The PDK used here is IHP SG13G2 with a modified .lib file: the timing, capacitance and power values were changed, while the .lef, .gds and wire RC files are unchanged. All results below are for the modified .lib, and differ from what the original PDK gives.

<file path="config.mk">
export PLATFORM = ihp-sg13g2
export DESIGN_NAME = rob_pr_free_q
export DESIGN_NICKNAME = d
export VERILOG_FILES = /design/src/rtl/rob_pr_free_q_pkg.sv /design/src/rtl/rob_pr_free_q_bank_select.sv /design/src/rtl/rob_pr_free_q.sv
export SDC_FILE = /design/constraint.sdc
export NUM_CORES = 1
export LEC_CHECK = 0
export ABC_AREA = 1
export BUFFER_PORTS_ARGS = -buffer_cell sg13g2_buf_4
export CAP_MARGIN = 20
export CORE_AREA = 20 20 154 157
export CTS_CLUSTER_DIAMETER = 30
export DETAILED_ROUTE_END_ITERATION = 8
export DIE_AREA = 0 0 174 177
export LIB_FILES = /design/modified/sg13g2_stdcell_typ_1p20V_25C.lib
export SYNTH_ARGS = -nofsm -noshare
export SYNTH_HDL_FRONTEND = slang
export SYNTH_SLANG_ARGS = --single-unit
</file>
<file path="constraint.sdc">
create_clock -name clk_i -period 2.7 [get_ports clk_i]
set_clock_uncertainty 0.1 [all_clocks]
set_input_delay 0.135 -clock clk_i [delete_from_list [all_inputs] [get_ports clk_i]]
set_output_delay 0.135 -clock clk_i [all_outputs]
set_load 0.02 [all_outputs]
</file>
<file path="src/rtl/rob_pr_free_q_pkg.sv">
// rob_pr_free_q_pkg: shared sizes, PR tag type and queue entry layout for rob_pr_free_q.
package rob_pr_free_q_pkg;
    localparam int PR_COUNT              = 128;
    localparam int LOG_PR_COUNT          = 7;
    localparam int PRF_BANK_COUNT        = 4;
    localparam int LOG_PRF_BANK_COUNT    = 2;
    localparam int ROB_PR_FREE_Q_ENTRIES = 2;
    localparam int PTR_W                 = $clog2(ROB_PR_FREE_Q_ENTRIES);

    typedef logic [LOG_PR_COUNT-1:0] pr_t;

    typedef struct packed {
        pr_t [PRF_BANK_COUNT-1:0]  pr;
        logic [PRF_BANK_COUNT-1:0] pending;
    } pr_free_bundle_t;

    function automatic logic [LOG_PRF_BANK_COUNT-1:0] pr_bank(input pr_t p);
        return p[LOG_PRF_BANK_COUNT-1:0];
    endfunction
endpackage

</file>
<file path="src/rtl/rob_pr_free_q_bank_select.sv">
// pr_free_bank_select: picks the lowest pending lane of one entry whose PR maps to bank BANK.
module pr_free_bank_select
    import rob_pr_free_q_pkg::*;
#(
    parameter int BANK = 0
) (
    input  logic [PRF_BANK_COUNT-1:0]     pending_i,
    input  pr_t  [PRF_BANK_COUNT-1:0]     pr_i,
    output logic                          valid_o,
    output logic [LOG_PRF_BANK_COUNT-1:0] lane_o,
    output pr_t                           pr_o
);
    // Scan high to low so the lowest matching lane wins.
    always_comb begin
        valid_o = 1'b0;
        lane_o  = '0;
        pr_o    = '0;
        for (int l = PRF_BANK_COUNT - 1; l >= 0; l--) begin
            if (pending_i[l] && pr_bank(pr_i[l]) == LOG_PRF_BANK_COUNT'(BANK)) begin
                valid_o = 1'b1;
                lane_o  = LOG_PRF_BANK_COUNT'(l);
                pr_o    = pr_i[l];
            end
        end
    end
endmodule

</file>
<file path="src/rtl/rob_pr_free_q.sv">
// rob_pr_free_q: in-order queue of freed-PR bundles from ROB commit, drained one PR per free-list bank per cycle.
// Define ROB_PR_FREE_Q_LOOKAHEAD_EN to let idle banks be served from the entry behind the head.
module rob_pr_free_q
    import rob_pr_free_q_pkg::*;
(
    input  logic                          clk_i,
    input  logic                          rst_i,
    input  logic [PRF_BANK_COUNT-1:0]     rob_valid_by_lane_i,
    input  pr_t  [PRF_BANK_COUNT-1:0]     rob_PR_by_lane_i,
    output logic                          rob_ready_o,
    output logic [PRF_BANK_COUNT-1:0]     free_list_valid_by_bank_o,
    output pr_t  [PRF_BANK_COUNT-1:0]     free_list_PR_by_bank_o,
    input  logic [PRF_BANK_COUNT-1:0]     free_list_ready_by_bank_i
);
    localparam int E  = ROB_PR_FREE_Q_ENTRIES;
    localparam int NB = PRF_BANK_COUNT;

    pr_free_bundle_t               mem_q [E];
    pr_free_bundle_t               mem_d [E];
    logic [PTR_W-1:0]              head_q, head_d, tail_q, tail_d, nxt_ptr;
    logic [PTR_W:0]                cnt_q, cnt_d;
    pr_free_bundle_t               hd;
    logic [NB-1:0]                 h_v, n_v, use_nx, head_clr, nx_clr;
    logic [LOG_PRF_BANK_COUNT-1:0] h_l [NB];
    logic [LOG_PRF_BANK_COUNT-1:0] n_l [NB];
    pr_t                           h_pr [NB];
    pr_t                           n_pr [NB];
    logic                          enq, retire;

    assign hd      = mem_q[head_q];
    assign nxt_ptr = head_q + 1'b1;

    for (genvar b = 0; b < NB; b++) begin : g_bank
        pr_free_bank_select #(.BANK(b)) u_hd (
            .pending_i (hd.pending),
            .pr_i      (hd.pr),
            .valid_o   (h_v[b]),
            .lane_o    (h_l[b]),
            .pr_o      (h_pr[b])
        );
`ifdef ROB_PR_FREE_Q_LOOKAHEAD_EN
        pr_free_bank_select #(.BANK(b)) u_nx (
            .pending_i ((cnt_q >= (PTR_W+1)'(2)) ? mem_q[nxt_ptr].pending : '0),
            .pr_i      (mem_q[nxt_ptr].pr),
            .valid_o   (n_v[b]),
            .lane_o    (n_l[b]),
            .pr_o      (n_pr[b])
        );
`else
        assign n_v[b]  = 1'b0;
        assign n_l[b]  = '0;
        assign n_pr[b] = '0;
`endif
    end

    // The head always has priority; the next entry only fills banks the head leaves idle.
    always_comb begin
        head_clr = '0;
        nx_clr   = '0;
        for (int b = 0; b < NB; b++) begin
            use_nx[b]                    = !h_v[b] && n_v[b];
            free_list_valid_by_bank_o[b] = h_v[b] || n_v[b];
            free_list_PR_by_bank_o[b]    = h_v[b] ? h_pr[b] : n_pr[b];
            if (free_list_valid_by_bank_o[b] && free_list_ready_by_bank_i[b]) begin
                if (use_nx[b]) nx_clr[n_l[b]] = 1'b1;
                else head_clr[h_l[b]] = 1'b1;
            end
        end
    end

    assign rob_ready_o = cnt_q != (PTR_W+1)'(E);
    assign enq         = rob_ready_o && |rob_valid_by_lane_i;
    assign retire      = cnt_q != '0 && (hd.pending & ~head_clr) == '0;

    always_comb begin
        mem_d                 = mem_q;
        mem_d[head_q].pending = mem_q[head_q].pending & ~head_clr;
        mem_d[nxt_ptr].pending = mem_q[nxt_ptr].pending & ~nx_clr;
        if (enq) mem_d[tail_q] = '{pr: rob_PR_by_lane_i, pending: rob_valid_by_lane_i};
        head_d = head_q + PTR_W'(retire);
        tail_d = tail_q + PTR_W'(enq);
        cnt_d  = cnt_q + (PTR_W+1)'(enq) - (PTR_W+1)'(retire);
    end

    always_ff @(posedge clk_i) begin
        if (rst_i) begin
            head_q <= '0;
            tail_q <= '0;
            cnt_q  <= '0;
            for (int i = 0; i < E; i++) mem_q[i].pending <= '0;
        end else begin
            head_q <= head_d;
            tail_q <= tail_d;
            cnt_q  <= cnt_d;
            mem_q  <= mem_d;
        end
    end
endmodule
</file>
<file path="ihp-sg13g2_excerpts/config.mk">
# Excerpt of ihp-sg13g2/config.mk
# A value set with ?= is a default, which the design's own settings replace.
export DONT_USE_CELLS += \
sg13g2_lgcp_1 \
sg13g2_sighold \
sg13g2_slgcp_1 \
sg13g2_dfrbp_2
export IO_PLACER_V ?= Metal2
export IO_PLACER_H ?= Metal3
export MIN_ROUTING_LAYER    ?= Metal2
export MAX_ROUTING_LAYER    ?= Metal5
</file>
<file path="ihp-sg13g2_excerpts/tech.lef">
# Excerpt of ihp-sg13g2/lef/sg13g2_tech.lef
LAYER Metal2
  TYPE ROUTING ;
  DIRECTION VERTICAL ;
  PITCH 0.48 ;
  WIDTH 0.20 ;
END Metal2
LAYER Metal3
  TYPE ROUTING ;
  DIRECTION HORIZONTAL ;
  PITCH 0.42 ;
  WIDTH 0.20 ;
END Metal3
LAYER Metal4
  TYPE ROUTING ;
  DIRECTION VERTICAL ;
  PITCH 0.48 ;
  WIDTH 0.20 ;
END Metal4
LAYER Metal5
  TYPE ROUTING ;
  DIRECTION HORIZONTAL ;
  PITCH 0.42 ;
  WIDTH 0.20 ;
END Metal5
# Excerpt of ihp-sg13g2/lef/sg13g2_stdcell.lef
SITE CoreSite
  CLASS CORE ;
  SIZE 0.48 BY 3.78 ;
END CoreSite
</file>
<file path="ihp-sg13g2_excerpts/setRC.tcl">
# Excerpt of ihp-sg13g2/setRC.tcl
# Resistance in kohm and capacitance in pF, per um of wire. Final timing uses extracted values instead.
set_layer_rc -layer Metal2 -resistance 2.53519E-03 -capacitance 1.69121E-04
set_layer_rc -layer Metal3 -resistance 1.54329E-03 -capacitance 1.82832E-04
set_layer_rc -layer Metal4 -resistance 6.31424E-04 -capacitance 1.66454E-04
set_layer_rc -layer Metal5 -resistance 6.84051E-04 -capacitance 8.57431E-05
set_wire_rc -signal -resistance 2.07259E-03 -capacitance 1.73072E-04
set_wire_rc -clock -resistance 2.48603E-03 -capacitance 1.44812E-04
</file>
<file path="ihp-sg13g2_excerpts/modified/cells.lib">
/* Modified .lib (not the original IHP SG13G2 values) */
/* Excerpt of the modified library that the flow read. It holds, for a selection of cell families,
   the type with the most instances after synthesis (run 1). Some cells of the worst setup path
   after layout (run 1) are included. Some of that path's arcs have their delay table, with only the
   index points near the path's slews and loads. Of an arc's conditions, only those that set its
   delay on the path are kept. The other tables are samples, cut to their first index points. Other
   cells, attributes and tables are omitted. */
/* /design/modified/sg13g2_stdcell_typ_1p20V_25C.lib (modified) */
library (sg13g2_stdcell_typ_1p20V_25C) {
  delay_model : table_lookup;
  capacitive_load_unit (1,pf);
  leakage_power_unit : "1pW";
  time_unit : "1ns";
  voltage_unit : "1V";
  nom_voltage : 1.2;
  power_lut_template (POWER_7x7ds1) {
    variable_1 : input_transition_time;
    variable_2 : total_output_net_capacitance;
  }
  lu_table_template (TIMING_DELAY_7x7ds1) {
    variable_1 : input_net_transition;
    variable_2 : total_output_net_capacitance;
  }
  power_lut_template (passive_POWER_7x1ds1) {
    variable_1 : input_transition_time;
  }
  cell (sg13g2_a21oi_1) {
    area : 9.072;
    cell_leakage_power : 138.517;
    pin (Y) {
      direction : "output";
      function : "!((A1*A2)+B1)";
      timing () {
        related_pin : "B1";
        timing_sense : negative_unate;
        timing_type : combinational;
        when : "(A1 * !A2)";
        cell_rise (TIMING_DELAY_7x7ds1) {
          index_1 ("0.0186, 0.0966, 0.174, 0.3294");
          index_2 ("0.001, 0.0234");
          values ( \
            "0.0646076, 0.259708", \
            "0.104352, 0.311154", \
            "0.128572, 0.360216", \
            "0.161244, 0.447832" \
          );
        }
      }
    }
    pin (A1) {
      direction : "input";
      capacitance : 0.00304406;
    }
    pin (A2) {
      direction : "input";
      capacitance : 0.00307998;
    }
    pin (B1) {
      direction : "input";
      capacitance : 0.00290707;
    }
  }
  cell (sg13g2_a221oi_1) {
    area : 14.5152;
    pin (Y) {
      direction : "output";
      function : "!((A1*A2)+(B1*B2)+C1)";
      timing () {
        related_pin : "B1";
        timing_sense : negative_unate;
        timing_type : combinational;
        when : "(A1 * !A2 * B2 * !C1)";
        cell_fall (TIMING_DELAY_7x7ds1) {
          index_1 ("0.0186, 0.0966");
          index_2 ("0.001, 0.0234");
          values ( \
            "0.0667201, 0.205193", \
            "0.112763, 0.266986" \
          );
        }
      }
    }
    pin (A1) {
      direction : "input";
      capacitance : 0.00299622;
    }
    pin (A2) {
      direction : "input";
      capacitance : 0.00303249;
    }
    pin (B1) {
      direction : "input";
      capacitance : 0.00295378;
    }
    pin (B2) {
      direction : "input";
      capacitance : 0.0030508;
    }
    pin (C1) {
      direction : "input";
      capacitance : 0.00288446;
    }
  }
  cell (sg13g2_and2_1) {
    area : 9.072;
    cell_leakage_power : 112.84;
    pin (X) {
      direction : "output";
      function : "(A*B)";
      timing () {
        related_pin : "A";
        timing_sense : positive_unate;
        timing_type : combinational;
        cell_rise (TIMING_DELAY_7x7ds1) {
          index_1 ("0.0186, 0.0966");
          index_2 ("0.001, 0.0234, 0.039");
          values ( \
            "0.079557, 0.162098, 0.214542", \
            "0.118185, 0.201894, 0.254246" \
          );
        }
      }
    }
    pin (A) {
      direction : "input";
      capacitance : 0.00292394;
    }
    pin (B) {
      direction : "input";
      capacitance : 0.00291654;
    }
  }
  cell (sg13g2_buf_1) {
    area : 7.2576;
    cell_leakage_power : 82.7377;
    pin (X) {
      direction : "output";
      function : "A";
    }
    pin (A) {
      direction : "input";
      capacitance : 0.00258026;
    }
  }
  cell (sg13g2_buf_4) {
    area : 14.5152;
    pin (X) {
      direction : "output";
      function : "A";
      timing () {
        related_pin : "A";
        timing_sense : positive_unate;
        timing_type : combinational;
        cell_rise (TIMING_DELAY_7x7ds1) {
          index_1 ("0.0966, 0.174, 0.3294");
          index_2 ("0.001, 0.0936");
          values ( \
            "0.133949, 0.225331", \
            "0.169062, 0.263387", \
            "0.221359, 0.32207" \
          );
        }
      }
    }
    pin (A) {
      direction : "input";
      capacitance : 0.00422045;
    }
  }
  cell (sg13g2_dfrbpq_1) {
    area : 48.9888;
    cell_leakage_power : 786.195;
    pin (Q) {
      direction : "output";
      function : "IQ";
    }
    pin (CLK) {
      direction : "input";
      capacitance : 0.00296356;
      internal_power () {
        rise_power (passive_POWER_7x1ds1) {
          index_1 ("0.0186, 0.0966");
          values ( \
            "0.0082851, 0.00799537" \
          );
        }
      }
    }
    pin (D) {
      direction : "input";
      capacitance : 0.00151899;
    }
    pin (RESET_B) {
      direction : "input";
      capacitance : 0.00544273;
    }
    ff (IQ,IQN) {
      clear : "RESET_B'";
      clocked_on : "CLK";
      next_state : "D";
    }
  }
  cell (sg13g2_dfrbpq_2) {
    area : 50.8032;
    pin (Q) {
      direction : "output";
      function : "IQ";
      timing () {
        related_pin : "CLK";
        timing_sense : non_unate;
        timing_type : rising_edge;
        cell_fall (TIMING_DELAY_7x7ds1) {
          index_1 ("0.0186, 0.0966");
          index_2 ("0.001, 0.0468");
          values ( \
            "0.235182, 0.323128", \
            "0.288166, 0.37601" \
          );
        }
      }
    }
    pin (CLK) {
      direction : "input";
      capacitance : 0.00297359;
    }
    pin (D) {
      direction : "input";
      capacitance : 0.00152291;
    }
    pin (RESET_B) {
      direction : "input";
      capacitance : 0.00548987;
    }
    ff (IQ,IQN) {
      clear : "RESET_B'";
      clocked_on : "CLK";
      next_state : "D";
    }
  }
  cell (sg13g2_inv_1) {
    area : 5.4432;
    cell_leakage_power : 101.435;
    pin (Y) {
      direction : "output";
      function : "!(A)";
    }
    pin (A) {
      direction : "input";
      capacitance : 0.00387106;
    }
  }
  cell (sg13g2_inv_4) {
    area : 10.8864;
    pin (Y) {
      direction : "output";
      function : "!(A)";
      timing () {
        related_pin : "A";
        timing_sense : negative_unate;
        timing_type : combinational;
        cell_rise (TIMING_DELAY_7x7ds1) {
          index_1 ("0.0966, 0.174");
          index_2 ("0.001, 0.0936, 0.156");
          values ( \
            "0.0568508, 0.232088, 0.314595", \
            "0.0694867, 0.293422, 0.385846" \
          );
        }
      }
    }
    pin (A) {
      direction : "input";
      capacitance : 0.0151485;
    }
  }
  cell (sg13g2_mux2_1) {
    area : 18.144;
    cell_leakage_power : 248.802;
    pin (X) {
      direction : "output";
      function : "(!S*A0)+(S*A1)";
      timing () {
        related_pin : "A0";
        timing_sense : positive_unate;
        timing_type : combinational;
        cell_rise (TIMING_DELAY_7x7ds1) {
          index_1 ("0.0186, 0.0966, 0.174");
          index_2 ("0.001, 0.0234");
          values ( \
            "0.0769849, 0.1458", \
            "0.111591, 0.18073", \
            "0.13514, 0.20515" \
          );
        }
      }
    }
    pin (A0) {
      direction : "input";
      capacitance : 0.00375374;
    }
    pin (A1) {
      direction : "input";
      capacitance : 0.00389422;
    }
    pin (S) {
      direction : "input";
      capacitance : 0.00681792;
    }
  }
  cell (sg13g2_nand2_1) {
    area : 7.2576;
    cell_leakage_power : 98.3072;
    pin (Y) {
      direction : "output";
      function : "!(A*B)";
      internal_power () {
        related_pin : "B";
        rise_power (POWER_7x7ds1) {
          index_1 ("0.0186, 0.0966");
          index_2 ("0.001, 0.0234, 0.039");
          values ( \
            "0.00147698, 0.00158869, 0.00157", \
            "0.00136147, 0.00148561, 0.00148955" \
          );
        }
      }
    }
    pin (A) {
      direction : "input";
      capacitance : 0.00274163;
    }
    pin (B) {
      direction : "input";
      capacitance : 0.00282921;
    }
  }
  cell (sg13g2_nand2_2) {
    area : 10.8864;
    pin (Y) {
      direction : "output";
      function : "!(A*B)";
      timing () {
        related_pin : "A";
        timing_sense : negative_unate;
        timing_type : combinational;
        cell_rise (TIMING_DELAY_7x7ds1) {
          index_1 ("0.0186, 0.0966");
          index_2 ("0.001, 0.0468");
          values ( \
            "0.0280094, 0.11877", \
            "0.0533915, 0.177212" \
          );
        }
      }
    }
    pin (A) {
      direction : "input";
      capacitance : 0.00531204;
    }
    pin (B) {
      direction : "input";
      capacitance : 0.00542747;
    }
  }
  cell (sg13g2_nor2_1) {
    area : 7.2576;
    cell_leakage_power : 105.313;
    pin (Y) {
      direction : "output";
      function : "!(A+B)";
      timing () {
        related_pin : "A";
        timing_sense : negative_unate;
        timing_type : combinational;
        cell_rise (TIMING_DELAY_7x7ds1) {
          index_1 ("0.0186, 0.0966");
          index_2 ("0.001, 0.0234, 0.039");
          values ( \
            "0.0482401, 0.198855, 0.3021", \
            "0.0754522, 0.234646, 0.338239" \
          );
        }
      }
    }
    pin (A) {
      direction : "input";
      capacitance : 0.00273661;
    }
    pin (B) {
      direction : "input";
      capacitance : 0.00262715;
    }
  }
  cell (sg13g2_o21ai_1) {
    area : 9.072;
    cell_leakage_power : 120.308;
    pin (Y) {
      direction : "output";
      function : "!((A1+A2)*B1)";
      timing () {
        related_pin : "B1";
        timing_sense : negative_unate;
        timing_type : combinational;
        when : "(!A1 * A2)";
        cell_rise (TIMING_DELAY_7x7ds1) {
          index_1 ("0.0186, 0.0966");
          index_2 ("0.001, 0.0234");
          values ( \
            "0.0366958, 0.145408", \
            "0.0699888, 0.206158" \
          );
        }
      }
      internal_power () {
        related_pin : "B1";
        rise_power (POWER_7x7ds1) {
          index_1 ("0.0186, 0.0966, 0.174");
          index_2 ("0.001, 0.0234");
          values ( \
            "0.00139817, 0.00182217", \
            "0.00127155, 0.00162731", \
            "0.00139397, 0.00150788" \
          );
        }
      }
    }
    pin (A1) {
      direction : "input";
      capacitance : 0.00367499;
    }
    pin (A2) {
      direction : "input";
      capacitance : 0.00364125;
    }
    pin (B1) {
      direction : "input";
      capacitance : 0.0034985;
    }
  }
  cell (sg13g2_or4_1) {
    area : 14.5152;
    cell_leakage_power : 112.939;
    pin (X) {
      direction : "output";
      function : "(A+B+C+D)";
      timing () {
        related_pin : "A";
        timing_sense : positive_unate;
        timing_type : combinational;
        cell_rise (TIMING_DELAY_7x7ds1) {
          index_1 ("0.0186, 0.0966");
          index_2 ("0.001, 0.0234, 0.039");
          values ( \
            "0.104027, 0.211274, 0.279319", \
            "0.17037, 0.277382, 0.34545" \
          );
        }
      }
    }
    pin (A) {
      direction : "input";
      capacitance : 0.00346772;
    }
    pin (B) {
      direction : "input";
      capacitance : 0.00334618;
    }
    pin (C) {
      direction : "input";
      capacitance : 0.00330228;
    }
    pin (D) {
      direction : "input";
      capacitance : 0.00319227;
    }
  }
  cell (sg13g2_tiehi) {
    area : 7.2576;
    cell_leakage_power : 70.8406;
    pin (L_HI) {
      direction : "output";
      function : "1";
    }
  }
  cell (sg13g2_xnor2_1) {
    area : 14.5152;
    cell_leakage_power : 214.244;
    pin (Y) {
      direction : "output";
      function : "!(A^B)";
      timing () {
        related_pin : "A";
        timing_sense : non_unate;
        timing_type : combinational;
        cell_rise (TIMING_DELAY_7x7ds1) {
          index_1 ("0.0186, 0.0966, 0.174");
          index_2 ("0.001, 0.0234, 0.039");
          values ( \
            "0.0549401, 0.188279, 0.27911", \
            "0.0827572, 0.220769, 0.311968", \
            "0.100038, 0.248831, 0.340817" \
          );
        }
      }
    }
    pin (A) {
      direction : "input";
      capacitance : 0.00680237;
    }
    pin (B) {
      direction : "input";
      capacitance : 0.00615686;
    }
  }
}
</file>
(results with the modified .lib)
Use of the excerpt's cells after synthesis (run 1)

Instances and area:

| library cell                  | count | total area (µm²) |
|---|---|---|
| nand2_1                       | 89    | 645.9 |
| nor2_1                        | 69    | 500.8 |
| dfrbpq_1                      | 68    | 3331.2 |
| inv_1                         | 65    | 353.8 |
| o21ai_1                       | 58    | 526.2 |
| buf_1                         | 29    | 210.5 |
| mux2_1                        | 24    | 435.5 |
| a21oi_1                       | 21    | 190.5 |
| a221oi_1                      | 14    | 203.2 |
| nand2_2                       | 5     | 54.4 |
| xnor2_1                       | 2     | 29.0 |
| buf_4                         | 1     | 14.5 |
| or4_1                         | 1     | 14.5 |
| and2_1                        | 1     | 9.1 |
| tiehi                         | 1     | 7.3 |
| types not in the excerpt (19) | 113   | 1316.7 |
| total                         | 561   | 7843.1 |

Cell delays on the worst setup path of the routed design (run 1)

Loads are pin plus wire capacitance. Wire resistance can move a delay away from a plain table lookup.

Path type: reg-to-output
Clock arrival at the launching flip-flop: 0.4266 ns

Arcs:

| library cell | timing arc | edge in and out | input wire delay (ns) | input transition (ns) | output load (pF) | cell delay (ns) |
|---|---|---|---|---|---|---|
| dfrbpq_2     | CLK to Q   | rise to fall    | 0.0000                | 0.0433                | 0.0409           | 0.3280 |
| buf_8        | A to X     | fall to fall    | 0.0010                | 0.1063                | 0.0412           | 0.1401 |
| buf_8        | A to X     | fall to fall    | 0.0002                | 0.0388                | 0.0190           | 0.0940 |
| buf_8        | A to X     | fall to fall    | 0.0002                | 0.0275                | 0.0092           | 0.0835 |
| a21oi_2      | A2 to Y    | fall to rise    | 0.0001                | 0.0231                | 0.0133           | 0.1298 |
| inv_2        | A to Y     | rise to fall    | 0.0002                | 0.1168                | 0.0190           | 0.1312 |
| nand2_2      | A to Y     | fall to rise    | 0.0002                | 0.0946                | 0.0226           | 0.1105 |
| nand2_2      | B to Y     | rise to fall    | 0.0005                | 0.0914                | 0.0235           | 0.1513 |
| inv_4        | A to Y     | fall to rise    | 0.0006                | 0.1339                | 0.0231           | 0.1102 |
| a221oi_1     | B1 to Y    | rise to fall    | 0.0001                | 0.0878                | 0.0051           | 0.1354 |
| a21oi_1      | B1 to Y    | fall to rise    | 0.0000                | 0.1285                | 0.0052           | 0.1555 |
| nand2_1      | B to Y     | rise to fall    | 0.0000                | 0.1238                | 0.0049           | 0.1154 |
| o21ai_1      | B1 to Y    | fall to rise    | 0.0000                | 0.0686                | 0.0094           | 0.1055 |
| buf_4        | A to X     | rise to rise    | 0.0002                | 0.2051                | 0.0248           | 0.2039 |

Data arrival time: 2.4245 ns
Data required time: 2.4650 ns
Setup slack: 0.0405 ns

(results with the modified .lib)
==> results of run 1 <==
[state kept, by name, indices dropped and copies added (netlist names)]
signal and flops:
tail_q 1, head_q 1, mem_q 64, cnt_q 2
[worst max path at each step]
stage / from / endpoint / depth (start not counted)
after detailed placement: head_q / free_list_PR_by_bank_o[6] / 13
after CTS: head_q / free_list_PR_by_bank_o[27] / 12
after global routing: head_q / free_list_PR_by_bank_o[6] / 13
final: head_q / free_list_PR_by_bank_o[6] / 13
after floorplan: head_q / cnt_q[1] / 16
after global placement: head_q / free_list_PR_by_bank_o[6] / 11
[kinds of logic (layout without fill, tap and decap cells)]
logic type	count (synthesis)	in the layout	share of synthesized area, %
and+or+nand+nor	245	245	26.14
AOI/OAI and AO/OA	116	116	15.22
buffers and inverters	104	265	10.06
DFF	68	68	42.47
muxes	24	24	5.552
other	2	72	0.1851
xor gates and xnor gates	2	2	0.3701
[cells in the final DEF, fill, tap and decap left out, types with 5 or more instances in the layout]
master,count
inv_2,12
buf_1,42
buf_2,24
dfrbpq_1,67
a21oi_2,5
buf_8,25
nor3_2,10
nand3_1,17
dlygate4sd3_1,33
nor2b_1,8
o21ai_1,58
tiehi,68
nor3_1,8
a21o_1,5
nand2b_1,9
nand2_2,16
inv_1,51
mux2_1,24
a22oi_1,14
a21oi_1,20
buf_4,73
nor2_1,63
a221oi_1,14
nand2_1,78
nor2_2,27
[worst register-to-register path, stage delays in order, from the launching register on]
cell      delay (ps)
dfrbpq_2         330
buf_4            150
inv_8             70
buf_4            140
nor2_1            50
nor2_2           100
nand3_1          210
buf_1            160
nor2_1            70
nor2_1            60
nand2_2           70
nor2_1            50
nor2_1            80
nor2b_1          150
nand2_2          110
nor3_2           180
nor2_2            90
nor2_2           100
xnor2_1          110
nor2b_1           50
[routing by layer]
| metal | routed length (µm) | GRT usage (%) | vias up |
|---|---|---|---|
| Metal2 | 9074 | 18.96 | 1939 |
| Metal3 | 7762 | 12.42 | 122 |
| Metal4 | 665 | 0.01494 | 0 |
| Metal1 | - | - | 2265 |
| Metal5 | 0 | 0 | - |
[timing repair]
action                                  in CTS  in global routing
resized for setup                           21                 54
setup buffers                                6                 23
hold endpoints to repair                    64                  0
pin swaps                                    3                 24
hold buffers                                33                  0
endpoints found under the setup margin      20                 23
[power groups by stage]
stage / registers (mW) / logic [mW] / clock network [mW]
finish: 1.63 / 2.41 / 0.961
global route: 1.66 / 2.62 / 1.02
CTS: 1.63 / 2.22 / 0.978
detailed placement: 1.65 / 2.12 / 0
global placement: 1.64 / 2.09 / 0
floorplan: 1.58 / 1.39 / 0
[through the flow]
stage / hold WS [ps] / total power, mW / area (µm²)
global route: 249.3 / 5.308 / 10810
detailed placement: 265.3 / 3.770 / 9232
finish: 226.4 / 4.997 / 10810
global placement: 263.6 / 3.732 / 9232
floorplan: 182.0 / 2.970 / 8352
CTS: 248.6 / 4.829 / 10370
[cells in the mapped netlist (all sizes together), types with 2 or more instances]
cell type / n
a21o: 5
buf: 36
nand2: 94
nand2b: 12
nand3: 17
nor2: 90
nor3: 18
a22oi: 14
inv: 68
xnor2: 2
mux2: 24
a221oi: 14
nor2b: 9
dfrbpq: 68
a21oi: 25
nand3b: 2
o21ai: 58
[cell type report]
class / instances / area share, %
inverters: 68 / 3.945
flip-flops and latches: 68 / 30.84
tie cells: 72 / 4.835
multi-input cells: 387 / 35.30
repair buffers: 168 / 20.45
clock buffers: 29 / 4.633
==> results.yml, run 1 <==
run_status:
  status: "complete, but fails checks"
  violations: "fanout limit"
placed_design:
  gp_congestion: 0.5473
  place_ws_ps: 56.49
  dp_hpwl_mm: 13.83
  dp.cells: 702
  portBuffers: 66
critical_path:
  cp_top_family: "buffers and inverters"
  cpMostUsedCell: "buf_8"
  r2r_start: "head_q"
  criticalPathCategory: "reg -> out"
  rr_endpoint: "cnt_q[1]"
  arrival_ps: 2420
  reg2reg_depth: 19
  slowest_stage: "dfrbpq_2"
  reg2reg_setup_slack_ps: 140
  cp_num_buf_inv: 6
  path_max_fanout: 6
  end_kind: "primary output"
  max_stage_delay_ps: 330
  crit_chain: "buf_8 > buf_8 > buf_8 > a21oi_2 > inv_2 > nand2_2 > nand2_2 > inv_4 > a221oi_1 > a21oi_1 > nand2_1 > o21ai_1 > buf_4"
  start_kind: "flip-flop"
  critPathRequiredTime_ps: 2470
routing:
  drc: 0
  wire_per_inst_um: 22.10
  vias: 4326
  drt_wl_total_mm: 17.50
  vias_per_cell: 5.462
  ant_nets: 0
  drt_pre_antenna_iters: 4
  drt_first_iter_violations: 177
cells_and_area:
  antennaDiodeCount: 0
  fin_cells: 792
  syn_to_final_growth_pct: 37.80
  regArea_um2: 3333
  n_fill_cell: 963
  post-route-util_pct: 61.22
  multi_input_area_um2: 3816
  layout-drive-gt1-share_pct: 25.51
  nNetsFinal: 820
clock_network:
  clk_latency_ps: 430
  cts_max_level: 4
  clock_sinks: 68
  cts_tree: "built"
  root_buffer: "buf_4"
  cts_buffer_depth: 2
  clkTransAtPathRegs_ps: 40
  cts_buffers: 17
synth:
  yosys_warnings: 1
  synth_top_area_share_pct: 42.47
  synthTopCellsByArea: "dfrbpq_1, nand2_1, o21ai_1, nor2_1, mux2_1"
  syn_inst: 561
  ys_seq_area_share_pct: 42.47
  synth_area_um2: 7844
  ys.flop_type: "dfrbpq_1"
  synth_area_leader_cell: "dfrbpq_1"
  synth-seq-cells: 68
  syn_area_per_cell_um2: 13.98
  ys_types: 34
floorplanning:
  start_util_pct: 44.43
  die-width_um: 174
  die_area_um2: 30800
  tapCellCount: 0
  core_um2: 17650
  io_pins: 71
  die_h_um: 177
  row_count: 35
power:
  power_frac_clock_pct: 19.2
  p_seq_share_pct: 32.6
  switching_share_pct: 36.84
  p_int_mw: 3.156
  leakagePower_nw: 590.1
  power.switching_mw: 1.841
  ir_drop_mv: 8.210
  cellPowerDensity_nw_per_um2: 462.3
  pwr-share-comb_pct: 48.2
timing:
  hold_viol_final: 0
  rsz0062_at_grt: "true"
  setup_slack_ps: 40.49
  tightest_slew_ps: 363.6
  setup_violations: 0
  max_freq_mhz: 376.0
  slew_violations: 0
  slew_headroom_pct: 85.50
  drv_fanout: 1
  final.min_clock_period_ps: 2660
  finalCritPeriodShare_pct: 98.50
  fin_tns_setup_ps: 0
hold_path:
  hold_path_depth: 8
  worst_hold_path_type: "in -> reg"
  min_from: "free_list_ready_by_bank_i[3]"
  hold_end: "mem_q[0]"
global_route:
  grt_pass1_wl_mm: 26.94
  antenna_found_initial: 0
  grt_start_max_net_pins: 17
  grt_pass1_vias: 4344
  grt-ovfl-total: 0
  grt_usage_pct: 7.652
flow_run:
  drv_cap: 0
(Power assumes the default switching activity.)
==> inputs of run 2 (changes only) <==
Settings changed: BUFFER_PORTS_ARGS -buffer_cell sg13g2_buf_4 to default, DONT_BUFFER_PORTS from default to 1, SETUP_SLACK_MARGIN from default to 0.1.
(results with the modified .lib)
==> run 2 against run 1 <==
Compared with the run above: the flow still finishes with violations (fanout limit); first-iteration DRC count grew 59%; clock power grew 0.5%; via count shrank 0.74%; hold slack lost 51 ps; routed wire length grew 0.16%; critical endpoint is now free_list_PR_by_bank_o[3]; largest cell class unchanged.
==> results.yml, run 2 (same netlist as run 1, synthesis figures left out) <==
run_status:
  status: "complete, but fails checks"
  violations: "fanout limit"
clock_network:
  cts_buffer_depth: 2
  clock_sinks: 68
  cts_max_level: 4
  cts_tree: "built"
  root_buffer: "buf_4"
  clkTransAtPathRegs_ps: 40
  clk_latency_ps: 430
  cts_buffers: 17
routing:
  drc: 0
  wire_per_inst_um: 22.68
  vias_per_cell: 5.555
  drt_first_iter_violations: 282
  drt_wl_total_mm: 17.53
  drt_pre_antenna_iters: 4
  vias: 4294
  ant_nets: 0
cells_and_area:
  final_common_cell: "nand2_1"
  syn_to_final_growth_pct: 31.14
  layout_common_cells: "nand2_1, tiehi, dfrbpq_1, buf_1, nor2_1"
  reg.largest.list: "mem_q x64, cnt_q x2"
  top_register: "mem_q"
  antennaDiodeCount: 0
  fin_area_um2: 10290
  layout-drive-gt1-share_pct: 20.31
  fin_cells: 773
  nNetsFinal: 801
  largest_register_ffs: 64
global_route:
  grt_pass1_wl_mm: 26.81
  grt_start_max_net_pins: 17
  antenna_found_initial: 0
  grt_usage_pct: 7.642
  grt-ovfl-total: 0
  grt_pass1_vias: 4315
power:
  ir_drop_mv: 7.152
  cellPowerDensity_nw_per_um2: 473.5
  leakagePower_nw: 631.2
  power_mw: 4.870
floorplanning:
  core_um2: 17650
  io_pins: 71
  start_util_pct: 44.43
  row_count: 35
  die_area_um2: 30800
  tapCellCount: 0
  die-width_um: 174
  die_h_um: 177
timing:
  final.min_clock_period_ps: 2664
  slew_violations: 0
  tightest_slew_ps: 418.3
  rsz0062_at_grt: "true"
  hold_viol_final: 0
  finalCritPeriodShare_pct: 98.66
  max_freq_mhz: 375.4
  drv_fanout: 1
  slew_headroom_pct: 83.32
  fin_tns_setup_ps: 0
  whs_ps: 175.3
  setup_violations: 0
hold_path:
  worst_hold_path_type: "in -> reg"
placed_design:
  postPlaceCellArea_um2: 8597
  dp.cells: 658
  dp_hpwl_mm: 13.44
  gp_congestion: 0.5342
  portBuffers: 0
flow_run:
  drv_cap: 0
critical_path:
  criticalPathCategory: "reg -> out"
  arrival_ps: 2430
  critPathRequiredTime_ps: 2470
  path_max_fanout: 6
  end_kind: "primary output"
  start_kind: "flip-flop"
## run 2: layer usage
metal / track usage, % / part of all wire [%] / up-vias / routed length (µm)
Metal1: - / - / 2226 / -
Metal2: 19.21 / 50 / 1905 / 8805
Metal3: 12.10 / 44 / 163 / 7667
Metal4: 0.1494 / 6.0 / 0 / 1056
Metal5: 0 / 0 / - / 0
## run 2: repair_timing
item | CTS | global route
hold buffers | 33 | 0
setup endpoints to repair | 20 | 28
gates resized for setup | 28 | 36
hold endpoints to repair | 68 | 0
pin swaps | 13 | 35
setup buffers | 32 | 19
## run 2: worst max-delay path, cell delays in order, from the launching register on
cell and delay [ps]:
dfrbpq_2 310, buf_8 140, buf_2 120, mux2_2 210, nor3_2 160, nand2_2 190
inv_4 120, buf_1 110, a22oi_1 90, nor2_1 130, o21ai_1 130, o21ai_1 100
buf_4 180
## run 2: cell type report
cell class	count	area [µm²]
repair buffers	149	1707
fillers	956	7368
tie cells	72	522.5
flip-flops and latches	68	3333
inverters	68	419.1
multi-input cells	387	3803
clock buffers	29	500.8
## run 2: path summary, 6_finish.rpt
kind                                              startpoint                         to  slack (ps)  depth (start not counted)
worst min-delay path            free_list_ready_by_bank_i[3]                  mem_q[32]         180                          7
worst max register to register                        head_q                   cnt_q[1]          40                         18
worst min register to register                     mem_q[41]                  mem_q[41]         320                          1
worst max-delay path                                  head_q  free_list_PR_by_bank_o[3]          40                         12
## run 2: metrics by stage
| stage | utilization (%) | worst slack, ps |
|---|---|---|
| global route | 58.26 | -120.9 |
| finish | 58.26 | 36.30 |
| CTS | 56.47 | 83.81 |
| global placement | 48.69 | 253.8 |
| detailed placement | 48.69 | 238.3 |
| floorplan | - | 535.3 |
## run 2: report_power, final
group	internal [mW]	total (mW)	switching (mW)
Sequential	1.47	1.62	0.151
Clock	0.644	0.966	0.321
Combinational	0.927	2.28	1.35
==> inputs of run 3 (changes only) <==
Settings changed: ABC_AREA 1 to default, CORE_AREA 20 20 154 157 to 20 20 152 155, DIE_AREA 0 0 174 177 to 0 0 172 175.
(results with the modified .lib)
==> run 3 against run 2 <==
Compared with the run above: the flow finishes with violations (hold timing, fanout limit); combinational power shrank 23%; sequential share of layout area grew 2.9 points; fmax shrank 0.14%; critical path depth grew 2; flip-flop and latch count is the same; sequential power grew 8%; highest routed layer is now Metal5.
==> results.yml, run 3 <==
clock_network:
  cts_buffer_depth: 2
  clk_latency_ps: 430
  clock_sinks: 68
  cts_tree: "built"
  root_buffer: "buf_4"
  cts_buffers: 17
  cts_max_level: 4
  hold_buffers: 41
  clkTransAtPathRegs_ps: 40
critical_path:
  slowest_stage: "a221oi_1"
  max_stage_delay_ps: 340
  end_kind: "flip-flop"
  path_max_fanout: 8
  criticalPathCategory: "reg -> reg"
  cpMostUsedCell: "buf_1"
  cp_num_buf_inv: 7
  cp_top_family: "buffers and inverters"
  critPathRequiredTime_ps: 2870
  arrival_ps: 2840
  start_kind: "flip-flop"
  reg2reg_setup_slack_ps: 30
  crit_chain: "nand2b_1 > or2_1 > a221oi_1 > buf_1 > buf_1 > buf_1 > buf_1 > buf_1 > buf_1 > a22oi_1 > and4_1 > nor4_2 > buf_2 > mux2_1"
routing:
  ant_nets: 0
  drc: 0
  vias_per_cell: 6.002
  drt_first_iter_violations: 225
  metal4WireLength_um: 630
  metal2Wirelength_mm: 8.037
  drt_pre_antenna_iters: 4
  wire_per_inst_um: 27.33
  route.metal3.wl_mm: 7.567
  drt_wl_total_mm: 16.31
  vias: 3583
timing:
  rsz0062_at_grt: "true"
  drv_fanout: 1
  finalCritPeriodShare_pct: 98.79
  setup_violations: 0
  slew_headroom_pct: 79.29
  tightest_slew_ps: 519.2
  max_freq_mhz: 374.9
  final.min_clock_period_ps: 2667
  whs_ps: -214.3
  setup_slack_ps: 32.69
  hold_viol_final: 1
  slew_violations: 0
run_status:
  violations: "hold timing, fanout limit"
  status: "complete, but fails checks"
floorplanning:
  tapCellCount: 0
  row_count: 35
  die_area_um2: 30100
  die-width_um: 172
  io_pins: 71
  die_h_um: 175
  core_um2: 17400
  start_util_pct: 43.95
global_route:
  grt_pass1_wl_mm: 25.24
  grtUsagemetal4_pct: 0.1189
  grt_pass1_vias: 3712
  use_metal2_pct: 17.26
  use_metal3_pct: 12.96
  grt_start_max_net_pins: 17
  antenna_found_initial: 0
  grt_usage_pct: 7.489
  grt-ovfl-total: 0
  gr-max-usage-layer: "Metal2"
cells_and_area:
  layout-drive-gt1-share_pct: 12.23
  nNetsFinal: 625
  fin_area_um2: 9448
  syn_to_final_growth_pct: 23.53
  antennaDiodeCount: 0
  reg.largest.list: "mem_q x64, cnt_q x2"
  largest_register_ffs: 64
  fin_cells: 597
  top_register: "mem_q"
  final_common_cell: "mux2_1"
  layout_common_cells: "mux2_1, tiehi, dfrbpq_1, buf_1, dlygate4sd3_1"
  n_fill_cell: 972
placed_design:
  dp.cells: 500
  place_ws_ps: 307.2
  portBuffers: 0
  postPlaceCellArea_um2: 7991
  dp_hpwl_mm: 12.44
  gp_congestion: 0.5614
synth:
  ys_types: 39
  yosys_warnings: 1
  syn_inst: 436
  ys_seq_area_share_pct: 43.56
  synthTopCellsByArea: "dfrbpq_1, mux2_1, a221oi_1, a21oi_1, a22oi_1"
  ys.flop_type: "dfrbpq_1"
  synth_area_um2: 7648
  synth_top_area_share_pct: 43.56
  yosys-top-cells-count: "mux2_1, dfrbpq_1, buf_1"
  synth-seq-cells: 68
  syn_area_per_cell_um2: 17.54
  synth_area_leader_cell: "dfrbpq_1"
  synth.most_common_cell: "mux2_1"
flow_run:
  drv_cap: 0
hold_path:
  worst_hold_path_type: "in -> reg"
power:
  leakagePower_nw: 662.8
  cellPowerDensity_nw_per_um2: 473.0
  ir_drop_mv: 8.803
## run 3: changes by cell type after synthesis, moves of 6 or more
cell,previous run,this run
nand3_1,17,9
nand2_1,89,28
inv_1,65,13
nor3_1,12,2
a21oi_1,21,27
o21ai_1,58,22
nor2_1,69,16
mux2_1,24,83
buf_2,2,9
nand2b_1,11,5
nor2b_1,8,23
a22oi_1,14,21
nor2_2,21,0
and2_1,1,13
## run 3: final timing paths
kind | depth (start not counted) | start | endpoint
max | 14 | head_q | cnt_q[0]
min | 2 | rst_i | cnt_q[1]
max reg2reg | 14 | head_q | cnt_q[0]
min reg2reg | 1 | mem_q[49] | mem_q[49]
## run 3: layout make-up
| class | instances | area, µm² | area share, % |
|---|---|---|---|
| clock buffer | 29 | 500.8 | 5.301 |
| tie | 72 | 522.5 | 5.531 |
| inverter | 13 | 70.76 | 0.7490 |
| timing repair buffer | 106 | 1196 | 12.66 |
| sequential | 68 | 3333 | 35.28 |
| multi-input combinational | 309 | 3825 | 40.48 |
## run 3: cells by family (layout without fill, tap and decap cells)
| family | after synthesis | count (layout) | share of synthesized area [%] |
|---|---|---|---|
| simple gates | 124 | 124 | 14.88 |
| compound gates | 97 | 97 | 13.75 |
| mux | 85 | 85 | 20.22 |
| flops | 68 | 68 | 43.56 |
| buf+inv | 57 | 148 | 6.833 |
| xor+xnor | 3 | 3 | 0.5695 |
| other cells | 2 | 72 | 0.1898 |
## run 3: through the flow
step	total power [mW]	setup TNS [ps]	hold slack (ps)	utilization (%)
floorplan	3.015	0	178.8	-
global placement	3.290	0	116.5	45.92
detailed placement	3.318	0	124.7	45.92
CTS	4.425	0	-226.6	53.51
global route	4.731	-503.9	-247.8	54.30
finish	4.468	0	-214.3	54.30
## run 3: routing by layer
metal	part of all wire [%]	up-vias
Metal5	0.47	-
Metal4	3.9	6
Metal3	46	125
Metal1	-	1856
Metal2	49	1596
## run 3: report_power, final
part | internal, mW | switching [mW] | total (mW)
registers | 1.50 | 0.255 | 1.75
clock network | 0.644 | 0.310 | 0.954
logic | 0.797 | 0.963 | 1.76
total | 2.94 | 1.53 | 4.47
## run 3: timing repair
action | in CTS | in global routing
gates resized for setup | 10 | 19
pin swaps | 4 | 19
setup buffers | 17 | 10
setup endpoints to repair | 23 | 32
hold endpoints to repair | 68 | 1
